[src/rtl/proc_hs_pkg.sv]
// proc_hs_pkg: shared types and default constants for the processor-side
// handshake transmitter (proc_handshake_tx) and its FIFO.
//   state_t          : transmitter FSM states
//   DEF_DATA_W       : default word width
//   DEF_DEPTH        : default FIFO depth (power of 2, >= 2)
//   DEF_TIMEOUT      : default REQ cycles without ack before abort (>= 1)
package proc_hs_pkg;

    typedef enum logic [1:0] {
        IDLE   = 2'd0,
        REQ    = 2'd1,
        REL    = 2'd2,
        PAUSED = 2'd3
    } state_t;

    localparam int DEF_DATA_W  = 16;
    localparam int DEF_DEPTH   = 4;
    localparam int DEF_TIMEOUT = 15;

endpackage

[src/rtl/proc_handshake_tx_if.sv]
// proc_handshake_tx_if: 4-phase req/ack link between the transmitter and
// its peer.
//   dado : word presented to the peer (transmitter -> peer)
//   send : 4-phase request            (transmitter -> peer)
//   ack  : 4-phase acknowledge        (peer -> transmitter)
// Modports: master (transmitter side), slave (peer side).
interface proc_handshake_tx_if
    import proc_hs_pkg::*;
#(
    parameter int DATA_W = DEF_DATA_W
);
    logic [DATA_W-1:0] dado;
    logic              send;
    logic              ack;

    modport master (output dado, output send, input ack);
    modport slave  (input dado, input send, output ack);
endinterface

[src/rtl/proc_tx_fifo.sv]
// proc_tx_fifo: synchronous first-word-fall-through FIFO.
//   clk, rst : clock, synchronous active-high reset (empties the FIFO)
//   push     : store wr_data at the edge (ignored when full)
//   pop      : drop the head at the edge (ignored when empty)
//   wr_data  : word to store
//   head     : oldest stored word (valid when !empty)
//   level    : number of words stored
//   full     : level == DEPTH
//   empty    : level == 0
module proc_tx_fifo
    import proc_hs_pkg::*;
#(
    parameter int DATA_W = DEF_DATA_W,
    parameter int DEPTH  = DEF_DEPTH
) (
    input  logic                       clk,
    input  logic                       rst,
    input  logic                       push,
    input  logic                       pop,
    input  logic [DATA_W-1:0]          wr_data,
    output logic [DATA_W-1:0]          head,
    output logic [$clog2(DEPTH+1)-1:0] level,
    output logic                       full,
    output logic                       empty
);
    localparam int AW = $clog2(DEPTH);
    localparam int LW = $clog2(DEPTH + 1);

    logic [DATA_W-1:0] mem [DEPTH];
    logic [AW-1:0]     wr_ptr;
    logic [AW-1:0]     rd_ptr;
    logic [LW-1:0]     count;
    logic              do_push;
    logic              do_pop;

    // A full FIFO refuses a push even when a pop happens in the same cycle.
    assign do_push = push && !full;
    assign do_pop  = pop && !empty;

    // NOTE: sequential state uses <= so every register updates from pre-edge values.
    always_ff @(posedge clk) begin
        if (rst) begin
            wr_ptr <= '0;
            rd_ptr <= '0;
            count  <= '0;
        end else begin
            // DEPTH is a power of 2, so the pointers wrap on their own.
            if (do_push) wr_ptr <= wr_ptr + 1'b1;
            if (do_pop)  rd_ptr <= rd_ptr + 1'b1;
            case ({do_push, do_pop})
                2'b10:   count <= count + 1'b1;
                2'b01:   count <= count - 1'b1;
                default: count <= count;
            endcase
        end
    end

    // NOTE: storage is not reset; the pointers and count alone decide which entries are valid.
    always_ff @(posedge clk) begin
        if (do_push) mem[wr_ptr] <= wr_data;
    end

    assign head  = mem[rd_ptr];
    assign level = count;
    assign full  = (count == LW'(DEPTH));
    assign empty = (count == '0);
endmodule

[src/rtl/proc_handshake_tx.sv]
// proc_handshake_tx: buffers words from the core and sends each one to the
// peer over a 4-phase req/ack handshake, with pause/resume, ack timeout
// with retry, and status outputs.
//   clk, rst      : clock, synchronous active-high reset
//   wr_en/wr_data : push a word into the FIFO
//   full/level    : FIFO status
//   pause_i       : rising edge requests pause (taken in IDLE only)
//   resume_i      : leave PAUSED (ignored while pause_i is also high)
//   peer          : dado/send/ack handshake (master modport)
//   busy          : transfer in progress (REQ or REL)
//   paused        : in PAUSED
//   overflow      : 1-cycle pulse, write dropped because FIFO was full
//   timeout_err   : 1-cycle pulse, REQ aborted after TIMEOUT cycles
//   sent_cnt      : completed transfers, wraps
module proc_handshake_tx
    import proc_hs_pkg::*;
#(
    parameter int DATA_W  = DEF_DATA_W,
    parameter int DEPTH   = DEF_DEPTH,
    parameter int TIMEOUT = DEF_TIMEOUT
) (
    input  logic                       clk,
    input  logic                       rst,
    input  logic                       wr_en,
    input  logic [DATA_W-1:0]          wr_data,
    output logic                       full,
    output logic [$clog2(DEPTH+1)-1:0] level,
    input  logic                       pause_i,
    input  logic                       resume_i,
    proc_handshake_tx_if.master        peer,
    output logic                       busy,
    output logic                       paused,
    output logic                       overflow,
    output logic                       timeout_err,
    output logic [15:0]                sent_cnt
);
    localparam int TW = $clog2(TIMEOUT + 1);

    state_t            state, state_nx;
    logic [TW-1:0]     tcnt;
    logic [DATA_W-1:0] head;
    logic              fifo_empty;
    logic              fifo_full;
    logic              pop;
    logic              tmo_hit;
    logic              pause_d;
    logic              pause_rise;
    logic              resume_ok;
    logic              pend;
    logic              ne_q;
    logic [DATA_W-1:0] dado_q;
    logic              overflow_q;
    logic              timeout_q;
    logic [15:0]       sent_q;

    proc_tx_fifo #(
        .DATA_W (DATA_W),
        .DEPTH  (DEPTH)
    ) u_fifo (
        .clk     (clk),
        .rst     (rst),
        .push    (wr_en),
        .pop     (pop),
        .wr_data (wr_data),
        .head    (head),
        .level   (level),
        .full    (fifo_full),
        .empty   (fifo_empty)
    );

    assign pop        = (state == REQ) && peer.ack;
    assign tmo_hit    = (state == REQ) && !peer.ack && (tcnt == TW'(TIMEOUT - 1));
    // Simultaneous pause and resume is a no-op in both directions.
    assign pause_rise = pause_i && !pause_d && !resume_i;
    assign resume_ok  = resume_i && !pause_i;

    always_ff @(posedge clk) begin
        if (rst) state <= IDLE;
        else     state <= state_nx;
    end

    // NOTE: state_nx gets a default first so every path assigns it and no latch is inferred.
    always_comb begin
        state_nx = state;
        case (state)
            IDLE: begin
                if (pend)      state_nx = PAUSED;
                else if (ne_q) state_nx = REQ;
            end
            REQ: begin
                if (peer.ack)     state_nx = REL;
                else if (tmo_hit) state_nx = IDLE;
            end
            REL: begin
                if (!peer.ack) state_nx = IDLE;
            end
            PAUSED: begin
                if (resume_ok) state_nx = IDLE;
            end
            default: state_nx = IDLE;
        endcase
    end

    always_ff @(posedge clk) begin
        if (rst) begin
            tcnt       <= '0;
            pause_d    <= 1'b0;
            pend       <= 1'b0;
            ne_q       <= 1'b0;
            dado_q     <= '0;
            overflow_q <= 1'b0;
            timeout_q  <= 1'b0;
            sent_q     <= '0;
        end else begin
            pause_d    <= pause_i;
            // FIFO occupancy is registered before IDLE acts on it, keeping
            // the FIFO flags off the FSM decision path. This is the extra
            // cycle in write-to-send latency; REL always separates a pop
            // from the next IDLE, so the delayed flag is never stale there.
            ne_q       <= !fifo_empty;
            overflow_q <= wr_en && fifo_full;
            timeout_q  <= tmo_hit;

            if ((state == PAUSED) && resume_ok) pend <= 1'b0;
            else if (pause_rise)                pend <= 1'b1;

            // dado is captured once on REQ entry and held through REL and IDLE.
            if ((state == IDLE) && (state_nx == REQ)) begin
                dado_q <= head;
                tcnt   <= '0;
            end else if ((state == REQ) && !peer.ack) begin
                tcnt <= tcnt + 1'b1;
            end

            if ((state == REL) && !peer.ack) sent_q <= sent_q + 16'd1;
        end
    end

    assign peer.send   = (state == REQ);
    assign peer.dado   = dado_q;
    assign busy        = (state == REQ) || (state == REL);
    assign paused      = (state == PAUSED);
    assign full        = fifo_full;
    assign overflow    = overflow_q;
    assign timeout_err = timeout_q;
    assign sent_cnt    = sent_q;
endmodule

[src/flat_wrapper.sv]
// flat-port wrapper written by rule: the top's interface ports become plain ports
module proc_handshake_tx_flat import proc_hs_pkg::*;
#(
    parameter int DATA_W  = DEF_DATA_W,
    parameter int DEPTH   = DEF_DEPTH,
    parameter int TIMEOUT = DEF_TIMEOUT
)
  (clk, rst, wr_en, wr_data, full, level, pause_i, resume_i, busy, paused, overflow, timeout_err, sent_cnt, peer_dado, peer_send, peer_ack);
  proc_handshake_tx_if #(.DATA_W(DATA_W)) peer_i ();
  input  logic clk;
  input  logic rst;
  input  logic wr_en;
  input  logic [DATA_W-1:0] wr_data;
  output logic full;
  output logic [$clog2(DEPTH+1)-1:0] level;
  input  logic pause_i;
  input  logic resume_i;
  output logic busy;
  output logic paused;
  output logic overflow;
  output logic timeout_err;
  output logic [15:0] sent_cnt;
  output wire logic [$bits(peer_i.dado)-1:0] peer_dado;
  output wire logic [$bits(peer_i.send)-1:0] peer_send;
  input wire logic [$bits(peer_i.ack)-1:0] peer_ack;
  assign peer_dado = peer_i.dado;
  assign peer_send = peer_i.send;
  assign peer_i.ack = peer_ack;
  proc_handshake_tx #(.DATA_W(DATA_W), .DEPTH(DEPTH), .TIMEOUT(TIMEOUT)) u_core (.clk(clk), .rst(rst), .wr_en(wr_en), .wr_data(wr_data), .full(full), .level(level), .pause_i(pause_i), .resume_i(resume_i), .peer(peer_i), .busy(busy), .paused(paused), .overflow(overflow), .timeout_err(timeout_err), .sent_cnt(sent_cnt));
endmodule
[config.mk]
export PLATFORM = ihp-sg13g2
export DESIGN_NAME = proc_handshake_tx_flat
export DESIGN_NICKNAME = d
export VERILOG_FILES = /design/src/rtl/proc_hs_pkg.sv /design/src/rtl/proc_handshake_tx_if.sv /design/src/rtl/proc_tx_fifo.sv /design/src/rtl/proc_handshake_tx.sv /design/src/flat_wrapper.sv
export SDC_FILE = /design/constraint.sdc
export NUM_CORES = 1
export LEC_CHECK = 0
export BUFFER_PORTS_ARGS = -buffer_cell sg13g2_buf_2
export CAP_MARGIN = 20
export CORE_ASPECT_RATIO = 0.9
export CORE_MARGIN = 25
export CORE_UTILIZATION = 45
export DETAILED_ROUTE_END_ITERATION = 10
export GPL_ROUTABILITY_DRIVEN = 0
export GPL_TIMING_DRIVEN = 0
export PLACE_DENSITY = 0.66
export REMOVE_ABC_BUFFERS = 1
export SLEW_MARGIN = 20
export SYNTH_ARGS = -nofsm -noshare
export SYNTH_HDL_FRONTEND = slang
export SYNTH_HIERARCHICAL = 1
export SYNTH_SLANG_ARGS = --single-unit
[constraint.sdc]
create_clock -name clk -period 1.3 [get_ports clk]
set_input_delay 0.065 -clock clk [delete_from_list [all_inputs] [get_ports clk]]
set_output_delay 0.065 -clock clk [all_outputs]
set_load 0.02 [all_outputs]
# --- Yosys cells after proc, flatten, opt, wreduce, memory -nomap -nowiden ---
# Memories as Yosys holds them, arrays and structs flattened. A register that Yosys moved wholly into a read port is not among the register bits.
# Cells that the tools add are included.
word_totals:
  regBits: 34
  input_bits: 22
  memories: 1
  wordCells: 60
  out_inout_bits: 41
  ramBits: 64
classes:
  n_mux: 10
  n_addsub: 6
  n_reduce_logical: 24
  n_eq_ne: 8
mem_list:
  columns: ["name", "depth", "width", "read_ports", "rd_ports_with_merged_regs", "write_ports", "line_no", "text"]
  rows:
  - ["u_core.u_fifo.mem", 4, 16, 1, 1, 1, "proc_tx_fifo.sv:29", "logic [DATA_W-1:0] mem [DEPTH];"]
op_table:
  columns: ["operator", "count"]
  rows:
  - ["adder 16 x 1 -> 16 bit (second input constant)", 1]
  - ["logical AND 1 bit", 12]
  - ["two-way mux 2 bit", 6]
  - ["one-hot mux 2 bit (4 select lines)", 1]
  - ["equality test 2 x 1 -> 1 bit (second input constant)", 3]
  - ["equality test 2 bit (second input constant)", 3]
  - ["zero test 1 bit", 6]
  - ["one-hot mux 3 bit (2 select lines)", 1]
  - ["adder 2 x 1 -> 2 bit (second input constant)", 2]
  - ["adder 4 x 1 -> 4 bit (second input constant)", 1]
  - ["equality test 4 bit (second input constant)", 1]
  - ["OR reduction 2 bit", 2]
  - ["adder 3 x 1 -> 3 bit (second input constant)", 1]
  - ["equality test 3 bit (second input constant)", 1]
  - ["zero test 3 bit", 1]
  - ["subtractor 3 x 1 -> 3 bit (second input constant)", 1]
  - ["zero test 2 bit", 1]
  - ["two-way mux 1 bit", 2]
  - ["nonzero test 2 bit", 1]
  - ["logical OR 1 bit", 1]

# --- Depth between registers and ports, before layout ---
# Gate-level depths: netlist of the first run.
logic_depth:
  depth_word: 9
  depth_mapped: 8
  mapped_depth_nobuf: 7

# --- By module ---
# Netlist of the first run, hierarchy kept.
by_module_without_submodules:
  columns: ["mod", "seq_area_each_um2", "area_per_inst_um2", "n_inst", "cells_per_inst"]
  rows:
  - ["proc_tx_fifo", 3576.2, 6023.8, 1, 211]
  - ["proc_handshake_tx", 2106.5, 3799.3, 1, 220]

# --- Worst setup path after synthesis of the first run ---
# OpenSTA, ideal clock, no wires.
synth_path:
  kind: "flip-flop to flip-flop"
  start: "register u_core.u_fifo.count[0], in the netlist u_core/u_fifo/level[0]"
  end: "memory u_core/u_fifo/mem[0][10] (netlist name)"
  path_stages_with_launch: 7
  slack_ns: 0.107
  arrival_time_ns: 1.071
  n_path_buf: 2
  synth_period_minus_slack_ns: 1.193
  required_time_ns: 1.178
  setup_time_ns: 0.122
  cell_sequence: "dfrbpq_1 > nand2b_1 > o21ai_1 > buf_4 > nor3_2 > buf_8 > mux2_1"
synth_between:
  elab_chain_cells: 5
synth_rtl:
  columns: ["element", "line_no", "text"]
  rows:
  - ["start: declaration", "proc_tx_fifo.sv:32", "logic [LW-1:0] count;"]
  - ["start signal: assignment", "proc_tx_fifo.sv:51", "2'b10: count <= count + 1'b1;"]
  - ["start signal: assignment", "proc_tx_fifo.sv:52", "2'b01: count <= count - 1'b1;"]
  - ["start signal: assignment", "proc_tx_fifo.sv:53", "default: count <= count;"]
  - ["equality test 3 bit", "proc_tx_fifo.sv:65", "assign full = (count == LW'(DEPTH));"]
  - ["zero test 1 bit", "proc_tx_fifo.sv:37", "assign do_push = push && !full;"]
  - ["logical AND 1 bit", "proc_tx_fifo.sv:37", null]
  - ["two-way mux 1 bit", "proc_tx_fifo.sv:60", "if (do_push) mem[wr_ptr] <= wr_data;"]
  - ["two-way mux 1 bit (implied by the code)", "proc_tx_fifo.sv:60", null]
  - ["end: declaration", "proc_tx_fifo.sv:29", null]
# No other way between the ends.

# --- Worst setup path after layout of the first run ---
layout_path:
  start: "register u_core.u_fifo.count[1], in the netlist u_core/u_fifo/level[1]"
  end: "memory u_core/u_fifo/mem[2][0] (netlist name)"
# Same word-level chain as after synthesis.

==> results.md, run 1 <==
- # setup viols final: 0
- Post-synth top area share: 57.9%
- Clock tree from TritonCTS: built
- Core area: 21100 µm²
- Die X: 206 µm
- Clk slew on worst S/H paths: 20 ps
- Max_slew headroom: 88.9%
- Metal3 Use GR: 10.4%
- Maxcap violations: 0
- Cells after DPL: 611
- Taps Inserted: 0
- Share of layout cells above drive strength 1: 21.9%
- Count of cell types in the netlist: 35
- Status: finished, violations left
- Most frequent cell after synthesis: dfrbpq_1
- Fin crit period: 1260 ps
- Largest delay share family, worst path: buffers and inverters
- CP bufs+invs: 3
- Period utilization: 96.7%
- Root buffer cell: buf_8
- WP data required: 1540 ps
- Area Growth Syn to Fin: 34.0%
- Total global routing overflow: 0
- Final Hold Viols: 0
- Metal2 Usage GRT: 14.8%
- Worst-Margin Slew: 279 ps
- Tot GR Track Use: 6.21%
- Pins Over Slew Limit: 0
- Mean area per synthesized cell: 22.8 µm²
- Max-fanout violation count: 1
- Pin count of the biggest net entering global routing: 17
- Clock skew: 5.46 ps
- Final core occ: 62.4%
- Cell area power density: 904 nW/µm²
- Number of synthesized register bits: 116
- CTS Sinks: 116
- Critical path's largest stage delay: 210 ps
- TritonCTS Buffers: 49
- Crit-path slowest cell: dfrbpq_1
- Post-synth top cells: dfrbpq_1, mux2_1, nand2_1, nor2_1, a21oi_1
- Metal3 routed WL: 7.96 mm
- Final Cell Area: 13200 µm²
- WL Metal2: 9.71 mm
- CP Capture Type: register
- Post-Syn Area: 9820 µm²
- Sequential fraction of the synthesis area: 57.9%
- IO Pins: 63
- Kind of critical path: reg2reg
- Total leakage power: 596 nW
- Vias per inst: 5.40
- Residual DRC: 0
- DP HPWL: 12.8 mm
- Fmax: 0.795 GHz
- ANT nets after route: 0
- Synth top area cells: dfrbpq_1, mux2_1, mux4_1, nand2_1, mux2_2
- YS warnings: 5
- First-pass GRT wire length: 27.5 mm
- Worst-skew pair later-pin latency: 360 ps
- H-Tree Depth: 5
- TritonRoute pass-1 iters: 4
- CP most frequent cell: buf_4
- Wire per inst: 25.5 µm
- GR Util Metal4: 0.0225%
- Count of input and output buffers: 62
- Violated checks: max-fanout violations
- Ant diodes: 0
- Nets: 714
- Row cnt: 36
- Initial DRC Count: 199
- Post-synthesis cell count: 431
- Drt total wl: 17.9 mm
- Initial core utilization: 46.6%
- Die Y: 190 µm
- Worst-path cell chain: buf_4, o21ai_1, nor3_2, buf_8, buf_4, mux2_2
- Vias: 3793
- Routed wl Metal4: 249 µm
- Peak VDD IR: 13.2 mV
- GR peak layer: Metal2
- Critical Path AT: 1500 ps
- Total power: 11.9 mW
- Clock buffer depth: 3
- Initial antenna violation count: 0
- CP Launch Type: register
- Most used flip-flop cell after synthesis: dfrbpq_1
- Worst-path maximum fanout: 8
- Vias in the first global route: 3998
- Placed Area: 11000 µm²
- Hold Path Class: in2reg
- Synth area leader: dfrbpq_1
- Fin cells: 702
- Die ar.: 39100 µm²
==> what timing repair did <==
action                                  CTS  global route
resized for setup                        25            11
pin swaps                                 3             4
hold endpoints to repair                 67             0
setup buffers                             5             5
endpoints found under the setup margin   73            58
hold buffers                             20             0
==> per-layer routing <==
metal | share of wire (%) | up-vias
Metal2 | 54 | 1707
Metal5 | 0 | -
Metal3 | 44 | 54
Metal4 | 1.4 | 0
Metal1 | - | 2032
==> worst register-to-register path, stage delays in order, from the launching register on <==
cell,delay [ps]
dfrbpq_1,210
buf_4,130
o21ai_1,150
nor3_2,170
buf_8,130
buf_4,140
mux2_2,190
==> path summary, 6_finish.rpt <==
path | from | end | slack [ps] | depth (start not counted)
worst max register to register | u_core/u_fifo/level[1] | u_core/u_fifo/mem[2][0] | 40 | 6
worst max-delay path | u_core/u_fifo/level[1] | u_core/u_fifo/mem[2][0] | 40 | 6
worst min-delay path | peer_ack | u_core/timeout_err | 70 | 3
worst min register to register | u_core/peer.dado[4] | u_core/peer.dado[4] | 300 | 2
==> area by class of cell <==
| class | count | area [µm²] |
|---|---|---|
| Multi-Input combinational cell | 275 | 3690 |
| Clock buffer | 49 | 1500 |
| Clock inverter | 12 | 65.3 |
| Inverter | 13 | 70.8 |
| Fill cell | 1038 | 7940 |
| Timing Repair Buffer | 121 | 1300 |
| Sequential cell | 116 | 5690 |
| Tie cell | 116 | 842 |
==> state kept, by name, indices dropped and copies added (netlist names), named ones only <==
signal,count
u_core/ne_q,1
u_core/overflow,1
u_core/pause_d,1
u_core/peer.dado,16
u_core/pend,1
u_core/sent_cnt,16
u_core/state,2
u_core/tcnt,4
u_core/timeout_err,1
u_core/u_fifo/level,3
u_core/u_fifo/mem,64
u_core/u_fifo/rd_ptr,2
u_core/u_fifo/wr_ptr,2
==> power breakdown <==
part           switching [mW]  internal (mW)
Clock                    1.42           3.67
Combinational           0.333          0.562
Sequential              0.224           5.69
Total                    1.97           9.92
==> cells by family after synthesis <==
logic type                Yosys count  share of synthesized area [%]
other                               2                          0.148
AOI/OAI and AO/OA                  35                           3.32
buffers and inverters              38                           4.53
DFF                               116                           57.9
and+or+nand+nor                   138                           12.4
xor gates and xnor gates           15                           2.22
muxes                              87                           19.6
==> per-stage QoR <==
step / hold WS [ps] / setup TNS, ps / setup slack (ps)
after floorplan: 118 / -8990 / -217
after global routing: 67.6 / -105 / -26.3
after detailed placement: 238 / -18530 / -524
after global placement: 233 / -47520 / -1140
final: 74.4 / 0 / 42.7
after CTS: 37.6 / 0 / 10.2
==> cell usage in the layout (no fill, tap or decap), drive strengths merged, types with 16 or more instances in the layout <==
master,synthesis,routed
buf,25,150
mux2,71,71
dfrbpq,116,116
nor2,30,30
mux4,16,16
inv,13,25
tiehi,2,116
nand2,44,44
dlygate4sd3,0,20
a21oi,25,25
Power figures use the tool's default switching activity.
==> run 2, diff against run 1 <==
Settings changed: CORE_UTILIZATION 45 to 40, MAX_ROUTING_LAYER set to Metal4, PLACE_DENSITY 0.66 to 0.59.
==> results.md, run 2 (synthesis gave the netlist of run 1 again) <==
- RSZ-0062 raised after global routing: no
- Worst Hold Depth: 5
- WP data required: 1530 ps
- Worst-skew pair later-pin latency: 370 ps
- Initial antenna violation count: 0
- Leading cell type in the layout, fill and taps excluded: tiehi
- Die ar.: 42700 µm²
- Fillcell total: 1217
- Initial core utilization: 41.5%
- Clock buffer depth: 3
- Worst-Margin Slew: 288 ps
- Vias per inst: 5.33
- Share of layout cells above drive strength 1: 21.8%
- CP Capture Type: register
- Clk slew on worst S/H paths: 20 ps
- Nets: 719
- Setup ws final: 91.6 ps
- Vias in the first global route: 4094
- Area Growth Syn to Fin: 34.7%
- Die Y: 199 µm
- Kind of critical path: reg2reg
- Pre-CTS worst setup slack: -585 ps
- Fin crit period: 1210 ps
- Worst-path cell chain: buf_2, buf_4, mux4_1, nand2_1, a21oi_1
- Hold Path Class: in2reg
- Initial DRC Count: 125
- Reg2reg setup slack: 90 ps
- H-Tree Depth: 5
- Total global routing overflow: 0
- Maxcap violations: 0
- Pins Over Slew Limit: 0
- Max_slew headroom: 88.5%
- Ant diodes: 0
- Status: finished, violations left
- Vias: 3768
- Largest register by flop count: u_core/u_fifo/mem
- Crit-path slowest cell: mux4_1
- Die X: 215 µm
- ANT nets after route: 0
- DP HPWL: 13.1 mm
- Worst R2R End: u_core/peer.dado[5]
- # setup viols final: 0
- Period utilization: 93.0%
- Fmax: 0.828 GHz
- Cell count of the worst reg-to-reg path: 5
- Taps Inserted: 0
- Post-Route Setup TNS: 0 ps
- Hold Startpoint: peer_ack
- Hold Path End: u_core/sent_cnt[1]
- Number of flip-flops in the largest register: 64
- Final Hold Viols: 0
- Root buffer cell: buf_8
- Residual DRC: 0
- Violated checks: max-fanout violations
- TritonCTS Buffers: 49
- CTS Sinks: 116
- Cell area power density: 901 nW/µm²
- First-pass GRT wire length: 28.5 mm
- Clock tree from TritonCTS: built
- Row cnt: 38
- Critical path's largest stage delay: 260 ps
- Wire per inst: 25.9 µm
- Drt total wl: 18.3 mm
- Tot GR Track Use: 8.20%
- IO Pins: 63
- Core area: 23600 µm²
- CP Launch Type: register
- Worst-path maximum fanout: 8
- Max-fanout violation count: 1
- Total leakage power: 755 nW
- Critical Path AT: 1440 ps
- Pin count of the biggest net entering global routing: 17
- TritonRoute pass-1 iters: 4
- Clock skew: 6.29 ps
- Count of input and output buffers: 62
- Commonest cells after routing, fill and taps aside: tiehi, dfrbpq_1, buf_2
- Peak VDD IR: 14.8 mV
[run 2: cell types whose count changed in the layout (fill, tap and decap cells not counted)]
cell | before | now
buf_8 | 38 | 41
buf_1 | 22 | 27
buf_4 | 5 | 3
buf_2 | 69 | 68
[run 2: worst max-delay path by stage]
stage	from	slack [ps]	depth (start not counted)	to
2_1_floorplan	u_core/u_fifo/level[0]	-220	4	u_core/u_fifo/mem[1][0]
3_3_place_gp	u_core/state[0]	-1120	3	u_core/peer.dado[15]
3_5_place_dp	u_core/u_fifo/level[2]	-590	6	u_core/u_fifo/mem[3][11]
4_1_cts	register	2	5	u_core/peer.dado[8]
5_1_grt	register	20	5	u_core/peer.dado[5]
6_report	register	90	5	u_core/peer.dado[5]
[run 2: final cells by class]
| class | count | area [µm²] | area share (%) |
|---|---|---|---|
| clock buffers | 49 | 1500 | 11.4 |
| clock inverters | 12 | 65.3 | 0.494 |
| inverters | 13 | 70.8 | 0.535 |
| multi-input cells | 275 | 3690 | 27.9 |
| flip-flops and latches | 116 | 5690 | 43.0 |
| tie cells | 116 | 842 | 6.36 |
| repair buffers | 126 | 1370 | 10.4 |
[run 2: worst max-delay path: cells and delay by family (launching register included)]
family | cells | cell delay, ps
AOI/OAI and AO/OA | 1 | 60
buffers and inverters | 2 | 490
DFF | 1 | 210
muxes | 1 | 260
and+or+nand+nor | 1 | 50
[run 2: routing by layer]
layer,global-route usage (%),vias up,wire length (µm)
Metal4,0,0,144
Metal2,14.5,1679,10000
Metal5,-,-,0
Metal1,-,2050,-
Metal3,9.68,39,8150
[run 2: repair_timing]
item,in CTS,in global routing
setup buffers,10,4
gates resized for setup,31,10
pin swaps,4,3
hold buffers,20,0
setup endpoints to repair,70,48
hold endpoints to repair,69,0
[run 2: power by group]
group | switching [mW] | total (mW) | internal, mW
clock network | 1.44 | 5.10 | 3.67
logic | 0.334 | 0.907 | 0.573
registers | 0.223 | 5.92 | 5.69
total | 1.99 | 11.9 | 9.93
[run 2: stage by stage]
| step | power, mW | std cells | utilization, % | hold slack (ps) | cell area, µm² |
|---|---|---|---|---|---|
| floorplan | 6.50 | 520 | - | 118 | 10300 |
| global placement | 6.72 | 582 | 45.8 | 233 | 10800 |
| detailed placement | 6.78 | 612 | 46.8 | 241 | 11100 |
| CTS | 12.0 | 703 | 55.7 | 37.1 | 13200 |
| global route | 12.4 | 707 | 55.9 | 76.8 | 13200 |
| finish | 11.9 | 707 | 55.9 | 63.3 | 13200 |
